`config.mk`:
```
export PLATFORM = ihp-sg13g2
export DESIGN_NAME = param_sync_fifo
export DESIGN_NICKNAME = d
export VERILOG_FILES = /design/src/rtl/uart_fifo_pkg.sv /design/src/rtl/fifo_mem.sv /design/src/rtl/param_sync_fifo.sv
export SDC_FILE = /design/constraint.sdc
export NUM_CORES = 1
export LEC_CHECK = 0
export BUFFER_PORTS_ARGS = -buffer_cell sg13g2_buf_2
export CAP_MARGIN = 10
export CORE_MARGIN = 22
export CORE_UTILIZATION = 53
export DETAILED_ROUTE_END_ITERATION = 12
export GPL_TIMING_DRIVEN = 1
export PLACE_DENSITY = 0.82
export SYNTH_ARGS = -nofsm -noshare
export SYNTH_HDL_FRONTEND = slang
export SYNTH_SLANG_ARGS = --single-unit
```
`constraint.sdc`:
```
create_clock -name clk -period 1.8 [get_ports clk]
set_input_delay 0.36 -clock clk [delete_from_list [all_inputs] [get_ports clk]]
set_output_delay 0.36 -clock clk [all_outputs]
set_load 0.02 [all_outputs]
```
`src/rtl/uart_fifo_pkg.sv`:
```
// Shared constants for the UART TX/RX data-path FIFOs.
package uart_fifo_pkg;

   // Read-mode selector values for the FWFT parameter
   localparam int unsigned FIFO_MODE_REG  = 0;
   localparam int unsigned FIFO_MODE_FWFT = 1;

   // Default geometry used by the UART TX and RX top levels
   localparam int unsigned UART_FIFO_DATA_W = 8;
   localparam int unsigned UART_FIFO_DEPTH  = 16;

endpackage : uart_fifo_pkg

```
`src/rtl/fifo_mem.sv`:
```
// FIFO storage: register array with synchronous write and asynchronous read.
// Kept apart from the control logic so a RAM macro can replace it later.
module fifo_mem #(
   parameter int unsigned DATA_WIDTH = 8,
   parameter int unsigned DEPTH      = 16,
   parameter int unsigned PTR_W      = 4
) (
   input  logic                  clk,
   input  logic                  i_we,
   input  logic [PTR_W-1:0]      i_waddr,
   input  logic [DATA_WIDTH-1:0] i_wdata,
   input  logic [PTR_W-1:0]      i_raddr,
   output logic [DATA_WIDTH-1:0] o_rdata
);

   logic [DATA_WIDTH-1:0] r_mem [DEPTH];

   // Write port: storage is intentionally not reset
   always_ff @(posedge clk) begin
      if (i_we) begin
         r_mem[i_waddr] <= i_wdata;
      end
   end

   assign o_rdata = r_mem[i_raddr];

endmodule : fifo_mem

```
`src/rtl/param_sync_fifo.sv`:
```
// Parametrised synchronous FIFO: any depth, occupancy count, programmable
// almost flags, registered or first-word-fall-through read, flush, sticky errors.
module param_sync_fifo
   import uart_fifo_pkg::*;
#(
   parameter int unsigned DATA_WIDTH = UART_FIFO_DATA_W,
   parameter int unsigned DEPTH      = UART_FIFO_DEPTH,
   parameter int unsigned FWFT       = FIFO_MODE_REG,
   parameter int unsigned AF_THRESH  = DEPTH - 2,
   parameter int unsigned AE_THRESH  = 2,
   localparam int unsigned CNT_W     = $clog2(DEPTH + 1)
) (
   input  logic                  clk,
   input  logic                  rst,
   input  logic                  flush,
   input  logic                  wr_en,
   input  logic [DATA_WIDTH-1:0] wr_data,
   input  logic                  rd_en,
   output logic [DATA_WIDTH-1:0] rd_data,
   output logic                  rd_valid,
   output logic                  full,
   output logic                  empty,
   output logic                  almost_full,
   output logic                  almost_empty,
   output logic [CNT_W-1:0]      count,
   output logic                  overflow,
   output logic                  underflow,
   input  logic                  clr_err
);

   localparam int unsigned PTR_W = ($clog2(DEPTH) > 1) ? $clog2(DEPTH) : 1;

   logic [PTR_W-1:0]      r_wr_ptr;
   logic [PTR_W-1:0]      r_rd_ptr;
   logic [CNT_W-1:0]      r_count;
   logic                  r_overflow;
   logic                  r_underflow;
   logic                  w_full;
   logic                  w_empty;
   logic                  w_wr_acc;
   logic                  w_rd_acc;
   logic                  w_ovf_set;
   logic                  w_udf_set;
   logic [DATA_WIDTH-1:0] w_mem_rdata;

   // Status decoded straight from the registered count
   assign w_full       = (r_count == CNT_W'(DEPTH));
   assign w_empty      = (r_count == '0);
   assign full         = w_full;
   assign empty        = w_empty;
   assign almost_full  = (r_count >= CNT_W'(AF_THRESH));
   assign almost_empty = (r_count <= CNT_W'(AE_THRESH));
   assign count        = r_count;
   assign overflow     = r_overflow;
   assign underflow    = r_underflow;

   // Flush blocks both ports and suppresses error detection
   assign w_wr_acc  = wr_en && !w_full  && !flush;
   assign w_rd_acc  = rd_en && !w_empty && !flush;
   assign w_ovf_set = wr_en &&  w_full  && !flush;
   assign w_udf_set = rd_en &&  w_empty && !flush;

   // Pointers and occupancy; pointers wrap explicitly for non-power-of-2 depth
   always_ff @(posedge clk) begin
      if (rst || flush) begin
         r_wr_ptr <= '0;
         r_rd_ptr <= '0;
         r_count  <= '0;
      end else begin
         if (w_wr_acc) begin
            r_wr_ptr <= (r_wr_ptr == PTR_W'(DEPTH - 1)) ? '0 : r_wr_ptr + PTR_W'(1);
         end
         if (w_rd_acc) begin
            r_rd_ptr <= (r_rd_ptr == PTR_W'(DEPTH - 1)) ? '0 : r_rd_ptr + PTR_W'(1);
         end
         if (w_wr_acc && !w_rd_acc) begin
            r_count <= r_count + CNT_W'(1);
         end else if (w_rd_acc && !w_wr_acc) begin
            r_count <= r_count - CNT_W'(1);
         end
      end
   end

   // Sticky error flags; a new error wins over a simultaneous clear
   always_ff @(posedge clk) begin
      if (rst) begin
         r_overflow  <= 1'b0;
         r_underflow <= 1'b0;
      end else begin
         if (w_ovf_set) begin
            r_overflow <= 1'b1;
         end else if (clr_err) begin
            r_overflow <= 1'b0;
         end
         if (w_udf_set) begin
            r_underflow <= 1'b1;
         end else if (clr_err) begin
            r_underflow <= 1'b0;
         end
      end
   end

   fifo_mem #(
      .DATA_WIDTH (DATA_WIDTH),
      .DEPTH      (DEPTH),
      .PTR_W      (PTR_W)
   ) u_mem (
      .clk     (clk),
      .i_we    (w_wr_acc),
      .i_waddr (r_wr_ptr),
      .i_wdata (wr_data),
      .i_raddr (r_rd_ptr),
      .o_rdata (w_mem_rdata)
   );

   if (FWFT == FIFO_MODE_FWFT) begin : g_fwft
      // Head word is presented combinationally; rd_en only pops it
      assign rd_data  = w_mem_rdata;
      assign rd_valid = !w_empty;
   end else begin : g_reg
      logic [DATA_WIDTH-1:0] r_rd_data;
      logic                  r_rd_valid;

      // Registered read: data lands one cycle after the accepting edge
      always_ff @(posedge clk) begin
         if (rst) begin
            r_rd_data  <= '0;
            r_rd_valid <= 1'b0;
         end else begin
            r_rd_valid <= w_rd_acc;
            if (w_rd_acc) begin
               r_rd_data <= w_mem_rdata;
            end
         end
      end

      assign rd_data  = r_rd_data;
      assign rd_valid = r_rd_valid;
   end

endmodule : param_sync_fifo

```
# Word-level counts from Yosys, hierarchy flattened
# Memories as Yosys holds them, arrays and structs flattened. A register that Yosys moved wholly into a read port is not among the register bits.
# Index checks and enable logic that the tools add are counted.
op_classes:
  n_addsub: 4
  n_lt_le_gt_ge: 2
  n_eq_ne: 3
  mux: 9
  n_reduce_logical: 20
ops:
  columns: ["op", "count"]
  rows:
  - ["1-bit logical AND", 10]
  - ["5-bit 2-to-1 mux", 2]
  - ["4-bit by 1-bit adder with 4-bit output, second input constant", 2]
  - ["4-bit equality test, second input constant", 2]
  - ["4-bit 2-to-1 mux", 2]
  - ["2-bit nonzero test", 3]
  - ["5-bit by 1-bit adder with 5-bit output, second input constant", 1]
  - ["5-bit equality test, second input constant", 1]
  - ["5-bit by 4-bit greater-or-equal comparator with 1-bit output, second input constant", 1]
  - ["5-bit by 2-bit less-or-equal comparator with 1-bit output, second input constant", 1]
  - ["1-bit zero test", 5]
  - ["5-bit zero test", 1]
  - ["1-bit 2-to-1 mux", 5]
  - ["5-bit by 1-bit subtractor with 5-bit output, second input constant", 1]
  - ["1-bit logical OR", 1]
word_totals:
  register_bits: 16
  ramBits: 128
  in_bits: 14
  output_inout_bits: 20
  mem_count: 1
memory_table:
  columns: ["name", "words", "width", "rd", "rd_clocked_by_memory_dff", "write_ports", "line_no", "source"]
  rows:
  - ["u_mem.r_mem", 16, 8, 1, 1, 1, "fifo_mem.sv:16", "logic [DATA_WIDTH-1:0] r_mem [DEPTH];"]

# Longest topological paths before layout
# Gate-level depths: netlist of the first run.
logic_depth:
  ltp_word: 8
  depth_mapped: 8

# Cells and area by module
# From an unflattened synthesis of the first run, not the netlist that was laid out.
hier_totals:
  hier_cells: 514
  hier_area_um2: 13130.1
modules_own_cells:
  columns: ["module", "n_inst", "cells_per_inst", "area_each_um2", "seq_area_each_um2"]
  rows:
  - ["fifo_mem", 1, 386, 10922.1, 6270.6]
  - ["param_sync_fifo", 1, 128, 2208.0, 1175.7]

# Least setup slack after synthesis of the first run
# OpenSTA, ideal clock, no wires.
synth_path:
  path_kind: "reg2reg"
  startpoint: "reg r_count[0], in the netlist count[0]"
  endpoint: "mem u_mem.r_mem[14][0]"
  setup_time_ps: 123
  arrival_time_ps: 1201
  t_required_ps: 1677
  setup_slack_ps: 475
  stages_incl_launch_ff: 9
  path_buffers: 3
  synth_period_minus_slack_ps: 1325
  path_cell_list: "dfrbpq_1 buf_8 or4_2 buf_8 o21ai_1 nor3_1 nand3_1 buf_8 mux2_2"
synth_via:
  elab_chain_cells: 6
synth_lines:
  columns: ["element", "line_no", "source"]
  rows:
  - ["from (decl)", "param_sync_fifo.sv:35", "logic [CNT_W-1:0] r_count;"]
  - ["from (signal assigned)", "param_sync_fifo.sv:77", "r_count <= r_count + CNT_W'(1);"]
  - ["from (signal assigned)", "param_sync_fifo.sv:79", "r_count <= r_count - CNT_W'(1);"]
  - ["5-bit equality test", "param_sync_fifo.sv:47", "assign w_full = (r_count == CNT_W'(DEPTH));"]
  - ["1-bit zero test", "param_sync_fifo.sv:58", "assign w_wr_acc = wr_en && !w_full && !flush;"]
  - ["1-bit logical AND (2 in a row)", "param_sync_fifo.sv:58", null]
  - ["1-bit 2-to-1 mux", "fifo_mem.sv:20", "if (i_we) begin"]
  - ["1-bit 2-to-1 mux (not written as such)", "fifo_mem.sv:21", "r_mem[i_waddr] <= i_wdata;"]
  - ["to (decl)", "fifo_mem.sv:16", null]
# Every way passes these cells.

# Worst setup path after layout of the first run
layout_path:
  startpoint: "reg r_count[0], in the netlist count[0]"
  endpoint: "out full"
layout_via:
  elab_chain_cells: 1
layout_lines:
  columns: ["element", "line_no", "source"]
  rows:
  - ["5-bit equality test", "param_sync_fifo.sv:47", null]
  - ["to (decl)", "param_sync_fifo.sv:21", "output logic full,"]
# Every way passes these cells.

==> results of run 1 <==
power groups by stage:
stage | logic [uW] | clock network, uW | registers (uW)
after floorplan | 234 | 0 | 4750
after global placement | 278 | 0 | 4750
after detailed placement | 286 | 0 | 4760
after CTS | 289 | 3840 | 4720
after global routing | 324 | 4010 | 4730
final | 293 | 3810 | 4720
how the worst max path moves through the flow:
stage | start | to | slack (ps) | cells past startpoint
after floorplan | count[0]$_SDFFE_PP0P_ | u_mem.r_mem[14][0]$_DFFE_PP_ | 480 | 8
after global placement | flush | u_mem.r_mem[13][2]$_DFFE_PP_ | 230 | 7
after detailed placement | flush | u_mem.r_mem[11][3]$_DFFE_PP_ | 120 | 7
after CTS | count[0]$_SDFFE_PP0P_ | full | 220 | 3
after global routing | count[0]$_SDFFE_PP0P_ | full | 140 | 3
final | count[0]$_SDFFE_PP0P_ | full | 230 | 3
final cells by class:
class / count / area, um2 / share of cell area
repair buffers: 95 / 807 / 0.0507
flip-flops and latches: 152 / 7450 / 0.468
tie cells: 152 / 1100 / 0.0693
clock inverters: 8 / 43.5 / 0.00273
inverters: 4 / 21.8 / 0.00137
clock buffers: 49 / 1500 / 0.0945
multi-input cells: 288 / 5000 / 0.314
kinds of logic after synthesis:
| family | Yosys count | share of synthesized area |
|---|---|---|
| buffers and inverters | 61 | 0.0646 |
| multiplexers | 170 | 0.293 |
| flip-flops | 152 | 0.559 |
| XOR/XNOR | 9 | 0.00981 |
| AO/OA/AOI/OAI | 22 | 0.0162 |
| AND/OR/NAND/NOR | 87 | 0.0564 |
| other | 1 | 0.000545 |
registers in the layout, summed over array words and instances, names as in the netlist:
register,flops
r_rd_ptr,4
overflow,1
r_wr_ptr,4
underflow,1
rd_data,8
count,5
rd_valid,1
u_mem.r_mem,128
stage by stage:
step	hold WS (ps)	util
finish	141	0.651
global route	107	0.651
CTS	127	0.651
detailed placement	299	0.587
global placement	291	0.587
floorplan	299	-
placed cells by master (no fill, tap or decap), drive strengths merged:
| master | n |
|---|---|
| or2 | 1 |
| or4 | 1 |
| nor4 | 3 |
| dfrbpq | 152 |
| and3 | 3 |
| a22oi | 1 |
| tiehi | 152 |
| nand4 | 1 |
| xnor2 | 4 |
| nand2 | 23 |
| nor2b | 6 |
| nor2 | 18 |
| mux2 | 130 |
| nand2b | 13 |
| a221oi | 1 |
| buf | 144 |
| o21ai | 4 |
| nand3 | 8 |
| inv | 12 |
| and2 | 2 |
| nor3 | 8 |
| a21o | 1 |
| a21oi | 15 |
| xor2 | 5 |
| mux4 | 40 |
layer usage:
layer,track usage,vias up
Metal4,0.000643,0
Metal1,-,2305
Metal2,0.187,1997
Metal3,0.107,64
Metal5,0,-
worst max-delay path: cells and delay by family, from the launching register on:
kind	cells	cell delay (ps)
flip-flops	1	230
buffers and inverters	1	140
AND/OR/NAND/NOR	2	470
==> metrics.cfg, run 1 <==
[run_status]
status = finished, violations left
violations = max-fanout violations

[min_path]
hold_path_class = input pin to flip-flop
hold_depth = 2
holdPathEnd = rd_data[0]$_SDFFE_PP0P_
min_from = rst

[setup_path]
critPathSlowestCell = or4_2
rr_endpoint = u_mem.r_mem[10][6]$_DFFE_PP_
path_class = flip-flop to primary output
arrival_ps = 1210
crit_chain = or4_2, nor2_1, buf_2
r2r-start = count[0]$_SDFFE_PP0P_
rrSetupSlack_ps = 260
critPathLaunchType = flip-flop
max_stage_delay_ps = 330
critPathCaptureType = primary output
crit_fanout = 7
cp.required_ps = 1440
r2r.worst_path.cells = 7

[placed_design]
portBuffers = 33
gp_congestion = 0.513
hpwlAfterDp_um = 16100
place_area_mm2 = 0.0144
dp_worst_setup_slack_ps = 119
dp_cells = 691

[timing]
setup_viol = 0
timing.final.hold_violations = 0
rsz0062_at_grt = no
fin_skew_ps = 14.5
setup_slack_ps = 230
period_share = 0.872
timing.final.max_slew_violations = 0
max_slew.worst_pin.slew_ps = 387
max_slew_margin = 0.845
final.min_clock_period_ps = 1570
max_freq_mhz = 637
drv_fanout = 1
setup_tns_ps = 0

[pwr]
p_leak_uw = 0.661
p_seq_frac = 0.535
finalPower_uw = 8820
switchingPower_uw = 1340
combPwrFrac = 0.033
p_sw_frac = 0.152
ir_drop_mv = 7.51
clock_power_share = 0.431
internal_power_uw = 7480
pwr_density_cell_mw_per_mm2 = 554

[detailed_routing]
dr.max_layer_used = Metal4
drt-total-wl_um = 21500
drtIter0Drc = 222
routed-wl-metal4_um = 471
drtPass1Iterations = 4
vias_per_cell = 5.84
dr_wl_metal3_um = 9040
via_count = 4366
wl_metal2_um = 12000
final_antenna_net_count = 0
drc = 0
wl_per_cell_um = 28.8

[run]
drv_cap = 0

[cells_and_area]
area_growth_syn_to_layout_pct = 19.6
num-fill-cells = 1042
drive_gt1_frac = 0.147
design_area_mm2 = 0.0159
final_net_count = 756
diodes = 0
stdcell_count = 748

[cts]
cts-buffers-inserted = 49
root_buffer = buf_8
ctsResizeCount = 0
htree_levels = 5
cts_setup_buffers = 0
tritoncts = done
worstSkewPairLatency_ps = 370
cts.sinks = 152
clkTransAtPathRegs_ps = 30
clock_path_buffers = 3
cts_hold_buf = 0

[logic_synthesis]
yosysMostFrequentCell = dfrbpq_1
synth_top_area_frac = 0.559
synth_area_leaders = dfrbpq_1, mux2_1, mux4_1
synth_area_per_cell_um2 = 26.5
synth_area_mm2 = 0.0133
synth_area_leader_cell = dfrbpq_1
ys_seq_area_frac = 0.559
ys_top_cells_by_count = dfrbpq_1, mux2_1, mux4_1
synth_flop_cell = dfrbpq_1
ys.warnings.count = 1
synth-seq-cells = 152
ys_types = 32
synth_cells = 502

[floorplan]
io-pin-count = 34
rows = 41
start_util = 0.544
die_w_um = 202
design.core.area_mm2 = 0.0245
dieArea_mm2 = 0.0410
dieHeight_um = 202
tap_cells = 0

[grt]
gr-total-overflow = 0
grt_pass1_wl_um = 34300
grt_pass1_vias = 4899
antenna_found_initial = 0
grt_use_total = 0.0715
grt_max_degree = 17

(Power assumes the default switching activity.)
==> run 2, diff against run 1 <==
REMOVE_ABC_BUFFERS = 1   (was unset)
==> metrics.cfg, run 2 (synthesis results as in run 1) <==
[run_status]
status = finished, violations left
violations = max-fanout violations

[cts]
clock_path_buffers = 3  ; unchanged
cts-buffers-inserted = 49  ; unchanged
ctsResizeCount = 0  ; unchanged
htree_levels = 5  ; unchanged
cts_hold_buf = 0  ; unchanged
cts.sinks = 152  ; unchanged
clkTransAtPathRegs_ps = 20  ; about the same
root_buffer = buf_8
tritoncts = done
cts_setup_buffers = 0  ; unchanged
worstSkewPairLatency_ps = 370  ; about the same

[setup_path]
path_class = flip-flop to primary output
cp.required_ps = 1440  ; about the same
critPathCaptureType = primary output
crit_fanout = 8  ; +1
critPathLaunchType = flip-flop
arrival_ps = 1200  ; about the same

[floorplan]
die_w_um = 202  ; unchanged
design.core.area_mm2 = 0.0245  ; unchanged
tap_cells = 0  ; unchanged
rows = 41  ; unchanged
dieArea_mm2 = 0.0410  ; unchanged
dieHeight_um = 202  ; unchanged
start_util = 0.544  ; unchanged
io-pin-count = 34  ; unchanged

[cells_and_area]
area_growth_syn_to_layout_pct = 19.5
drive_gt1_frac = 0.138  ; -0.00858
final_cell_mix = dfrbpq_1, tiehi, mux2_1, buf_1, buf_2
largest-register = u_mem.r_mem
final_net_count = 759  ; +0.40%
diodes = 0  ; unchanged
design_area_mm2 = 0.0159  ; -0.11%
largest_register_ffs = 128  ; unchanged

[timing]
max_freq_mhz = 642  ; +0.79%
setup_tns_ps = 0  ; unchanged
timing.final.max_slew_violations = 0  ; unchanged
fin_skew_ps = 7.28  ; -7.23 ps
final.min_clock_period_ps = 1560  ; -12.3 ps
max_slew.worst_pin.slew_ps = 409  ; +22.0 ps
period_share = 0.866  ; -0.00686
setup_slack_ps = 242  ; +12.3 ps
rsz0062_at_grt = no
setup_viol = 0  ; unchanged
timing.final.hold_violations = 0  ; unchanged
max_slew_margin = 0.837  ; -0.00878
drv_fanout = 1  ; unchanged

[pwr]
ir_drop_mv = 5.16  ; -31%
p_leak_uw = 0.659  ; -0.32%
pwr_density_cell_mw_per_mm2 = 553  ; -0.21%

[placed_design]
place_area_mm2 = 0.0144  ; -0.13%
hpwlAfterDp_um = 15800  ; -1.5%
gp_congestion = 0.524  ; +2.2%
dp_worst_setup_slack_ps = 139  ; +20.2 ps
portBuffers = 33  ; unchanged

[grt]
grt_max_degree = 17  ; unchanged
grt_use_total = 0.0710  ; -0.000422
grt_pass1_wl_um = 33800  ; -1.5%
grt_pass1_vias = 4787  ; -2.3%
gr-total-overflow = 0  ; unchanged
antenna_found_initial = 0  ; unchanged

[detailed_routing]
routed-wl-metal4_um = 593  ; +26%
wl_metal2_um = 11500  ; -3.9%
drt-total-wl_um = 21600  ; +0.26%
wl_per_cell_um = 28.7  ; -0.14%
drtPass1Iterations = 4  ; unchanged
dr_wl_metal3_um = 9430  ; +4.2%
drc = 0  ; unchanged
via_count = 4421  ; +1.3%
final_antenna_net_count = 0  ; unchanged
vias_per_cell = 5.89  ; +0.86%
drtIter0Drc = 278  ; +25%

[min_path]
hold_path_class = input pin to flip-flop

[run]
drv_cap = 0  ; unchanged

[run 2: where the power goes]
part           internal [uW]  total (uW)  switching [uW]
combinational            148         295             146
clock                   2640        3780            1140
sequential              4690        4720            31.5
[run 2: metal layers]
layer   vias up  global-route usage  part of all wire
Metal5        -                   0            0.0010
Metal4        5                   0             0.027
Metal3       99               0.112              0.44
Metal2     2016               0.180              0.53
Metal1     2301                   -                 -
[run 2: area by class of cell]
class | instances | area [um2]
clock buffer | 49 | 1500
clock inverter | 8 | 43.5
fill | 1056 | 8570
inverter | 4 | 21.8
multi-input combinational | 288 | 5000
sequential | 152 | 7450
tie | 152 | 1100
timing repair buffer | 98 | 789
[run 2: worst paths after layout]
kind / from / slack [ps] / end / cells past startpoint
worst max-delay path: count[3]$_SDFFE_PP0P_ / 240 / full / 3
worst max register to register: count[0]$_SDFFE_PP0P_ / 270 / u_mem.r_mem[11][2]$_DFFE_PP_ / 7
worst min-delay path: rst / 150 / rd_data[5]$_SDFFE_PP0P_ / 2
worst min register to register: rd_data[5]$_SDFFE_PP0P_ / 310 / rd_data[5]$_SDFFE_PP0P_ / 2
[run 2: critical path: stages (launching register included)]
cell	delay [ps]
dfrbpq_1	240
or4_2	290
nor2_1	150
buf_2	140
[run 2: through the flow]
stage	power, uW	std cells	util	hold WS, ps
2_1_floorplan	4940	596	-	299
3_3_place_gp	5030	694	0.587	292
3_5_place_dp	5040	694	0.587	300
4_1_cts	8820	751	0.650	134
5_1_grt	9030	751	0.650	127
6_report	8800	751	0.650	148
==> run 3, diff against run 2 <==
PLACE_DENSITY = 0.72   (was 0.82)
TNS_END_PERCENT = 100   (was unset)
==> metrics.cfg, run 3 (synthesis results as in run 1) <==
[run_status]
status = finished, violations left
violations = max-fanout violations

[cts]
cts-buffers-inserted = 49  ; unchanged
htree_levels = 5  ; unchanged
root_buffer = buf_8
cts_hold_buf = 0  ; unchanged
ctsResizeCount = 0  ; unchanged
tritoncts = done
cts_setup_buffers = 0  ; unchanged
clkTransAtPathRegs_ps = 30  ; about the same
cts.sinks = 152  ; unchanged
worstSkewPairLatency_ps = 370  ; about the same
clock_path_buffers = 3  ; unchanged

[floorplan]
io-pin-count = 34  ; unchanged
dieArea_mm2 = 0.0410  ; unchanged
start_util = 0.544  ; unchanged
die_w_um = 202  ; unchanged
design.core.area_mm2 = 0.0245  ; unchanged
dieHeight_um = 202  ; unchanged
rows = 41  ; unchanged
tap_cells = 0  ; unchanged

[placed_design]
place_area_mm2 = 0.0144  ; +0.11%
gp_congestion = 0.519  ; -0.80%
portBuffers = 33  ; unchanged
hpwlAfterDp_um = 16000  ; +1.2%

[grt]
gr-total-overflow = 0  ; unchanged
antenna_found_initial = 0  ; unchanged
grt_pass1_wl_um = 33800  ; +0.11%
grt_pass1_vias = 4843  ; +1.2%
grt_use_total = 0.0723  ; +0.00122
grt_max_degree = 17  ; unchanged

[min_path]
min_from = rst
hold_depth = 2  ; unchanged
hold_path_class = input pin to flip-flop
holdPathEnd = rd_data[4]$_SDFFE_PP0P_

[timing]
max_slew_margin = 0.846  ; +0.00976
max_slew.worst_pin.slew_ps = 385  ; -24.5 ps
setup_viol = 0  ; unchanged
max_freq_mhz = 634  ; -1.2%
period_share = 0.876  ; +0.0107
timing.final.max_slew_violations = 0  ; unchanged
timing.final.hold_violations = 0  ; unchanged
fin_skew_ps = 5.48  ; -1.80 ps
drv_fanout = 1  ; unchanged
setup_tns_ps = 0  ; unchanged
rsz0062_at_grt = no
final.min_clock_period_ps = 1580  ; +19.2 ps

[setup_path]
crit_fanout = 8  ; unchanged
cp.required_ps = 2050  ; +610 ps
max_stage_delay_ps = 290  ; about the same
critPathCaptureType = flip-flop
path_class = flip-flop to flip-flop
crit_chain = or4_2, o21ai_1, nor3_1, buf_1, nand2_1, buf_1, mux2_1
rrSetupSlack_ps = 220  ; -50 ps
critPathSlowestCell = or4_2
rr_endpoint = u_mem.r_mem[10][6]$_DFFE_PP_
arrival_ps = 1830  ; +630 ps
r2r.worst_path.cells = 7  ; unchanged
r2r-start = count[3]$_SDFFE_PP0P_
path_common_cell = buf_1
critPathLaunchType = flip-flop
cpLargestDelayFamily = simple AND/OR/NAND/NOR gates
cp_num_buf_inv = 2  ; +1

[pwr]
ir_drop_mv = 5.46  ; +5.8%
p_seq_frac = 0.535  ; -0.002
combPwrFrac = 0.033  ; about the same
switchingPower_uw = 1340  ; +2.1%
internal_power_uw = 7480  ; about the same
finalPower_uw = 8830  ; +0.32%
p_leak_uw = 0.648  ; -1.6%
p_sw_frac = 0.152  ; +0.00257
clock_power_share = 0.432  ; +0.002
pwr_density_cell_mw_per_mm2 = 554  ; +0.22%

[detailed_routing]
final_antenna_net_count = 0  ; unchanged
vias_per_cell = 5.80  ; -1.5%
via_count = 4349  ; -1.6%
drc = 0  ; unchanged
wl_metal2_um = 11100  ; -3.5%
wl_per_cell_um = 28.8  ; +0.19%
dr.max_layer_used = Metal4
drt-total-wl_um = 21600  ; about the same
dr_wl_metal3_um = 10100  ; +6.7%
routed-wl-metal4_um = 399  ; -33%
drtIter0Drc = 186  ; -33%
drtPass1Iterations = 6  ; +2

[cells_and_area]
post-route-util = 0.651  ; +0.000667
final_cell_mix = dfrbpq_1, tiehi, mux2_1, buf_1, buf_2
drive_gt1_frac = 0.144  ; +0.00552
largest_register_ffs = 128  ; unchanged
area_growth_syn_to_layout_pct = 19.6
diodes = 0  ; unchanged
design_area_mm2 = 0.0159  ; +0.10%
largest-register = u_mem.r_mem
final_net_count = 758  ; -0.13%

[run]
drv_cap = 0  ; unchanged

-- run 3: power groups by stage --
stage          clock [uW]  sequential (uW)  combinational [uW]
2_1_floorplan           0             4750                 191
3_3_place_gp            0             4760                 278
3_5_place_dp            0             4760                 281
4_1_cts              3850             4720                 283
5_1_grt              4020             4730                 315
6_report             3810             4720                 287
-- run 3: how the worst max path moves through the flow --
stage / startpoint / to / depth (start not counted)
2_1_floorplan: r_rd_ptr[1]$_SDFFE_PP0P_ / rd_data[0]$_SDFFE_PP0P_ / 4
3_3_place_gp: flush / u_mem.r_mem[15][3]$_DFFE_PP_ / 7
3_5_place_dp: flush / u_mem.r_mem[11][0]$_DFFE_PP_ / 7
4_1_cts: count[1]$_SDFFE_PP0P_ / u_mem.r_mem[10][6]$_DFFE_PP_ / 7
5_1_grt: count[1]$_SDFFE_PP0P_ / u_mem.r_mem[12][6]$_DFFE_PP_ / 7
6_report: count[3]$_SDFFE_PP0P_ / u_mem.r_mem[10][6]$_DFFE_PP_ / 7
-- run 3: per-layer routing --
metal,vias to the layer above,GRT usage
Metal1,2303,-
Metal3,63,0.121
Metal2,1983,0.173
Metal5,-,0
Metal4,0,0
-- run 3: final cells by class --
type                       count  area, um2
clock buffer                  49       1500
clock inverter                 8       43.5
fill                        1099       8550
inverter                       4       21.8
multi-input combinational    288       5000
sequential                   152       7450
tie                          152       1100
timing repair buffer          97        806
-- run 3: metrics by stage --
step | hold WS, ps | cells | setup WS (ps)
finish | 155 | 750 | 223
global route | 133 | 750 | 141
CTS | 139 | 750 | 220
detailed placement | 297 | 693 | 118
global placement | 292 | 693 | 184
floorplan | 299 | 596 | -123
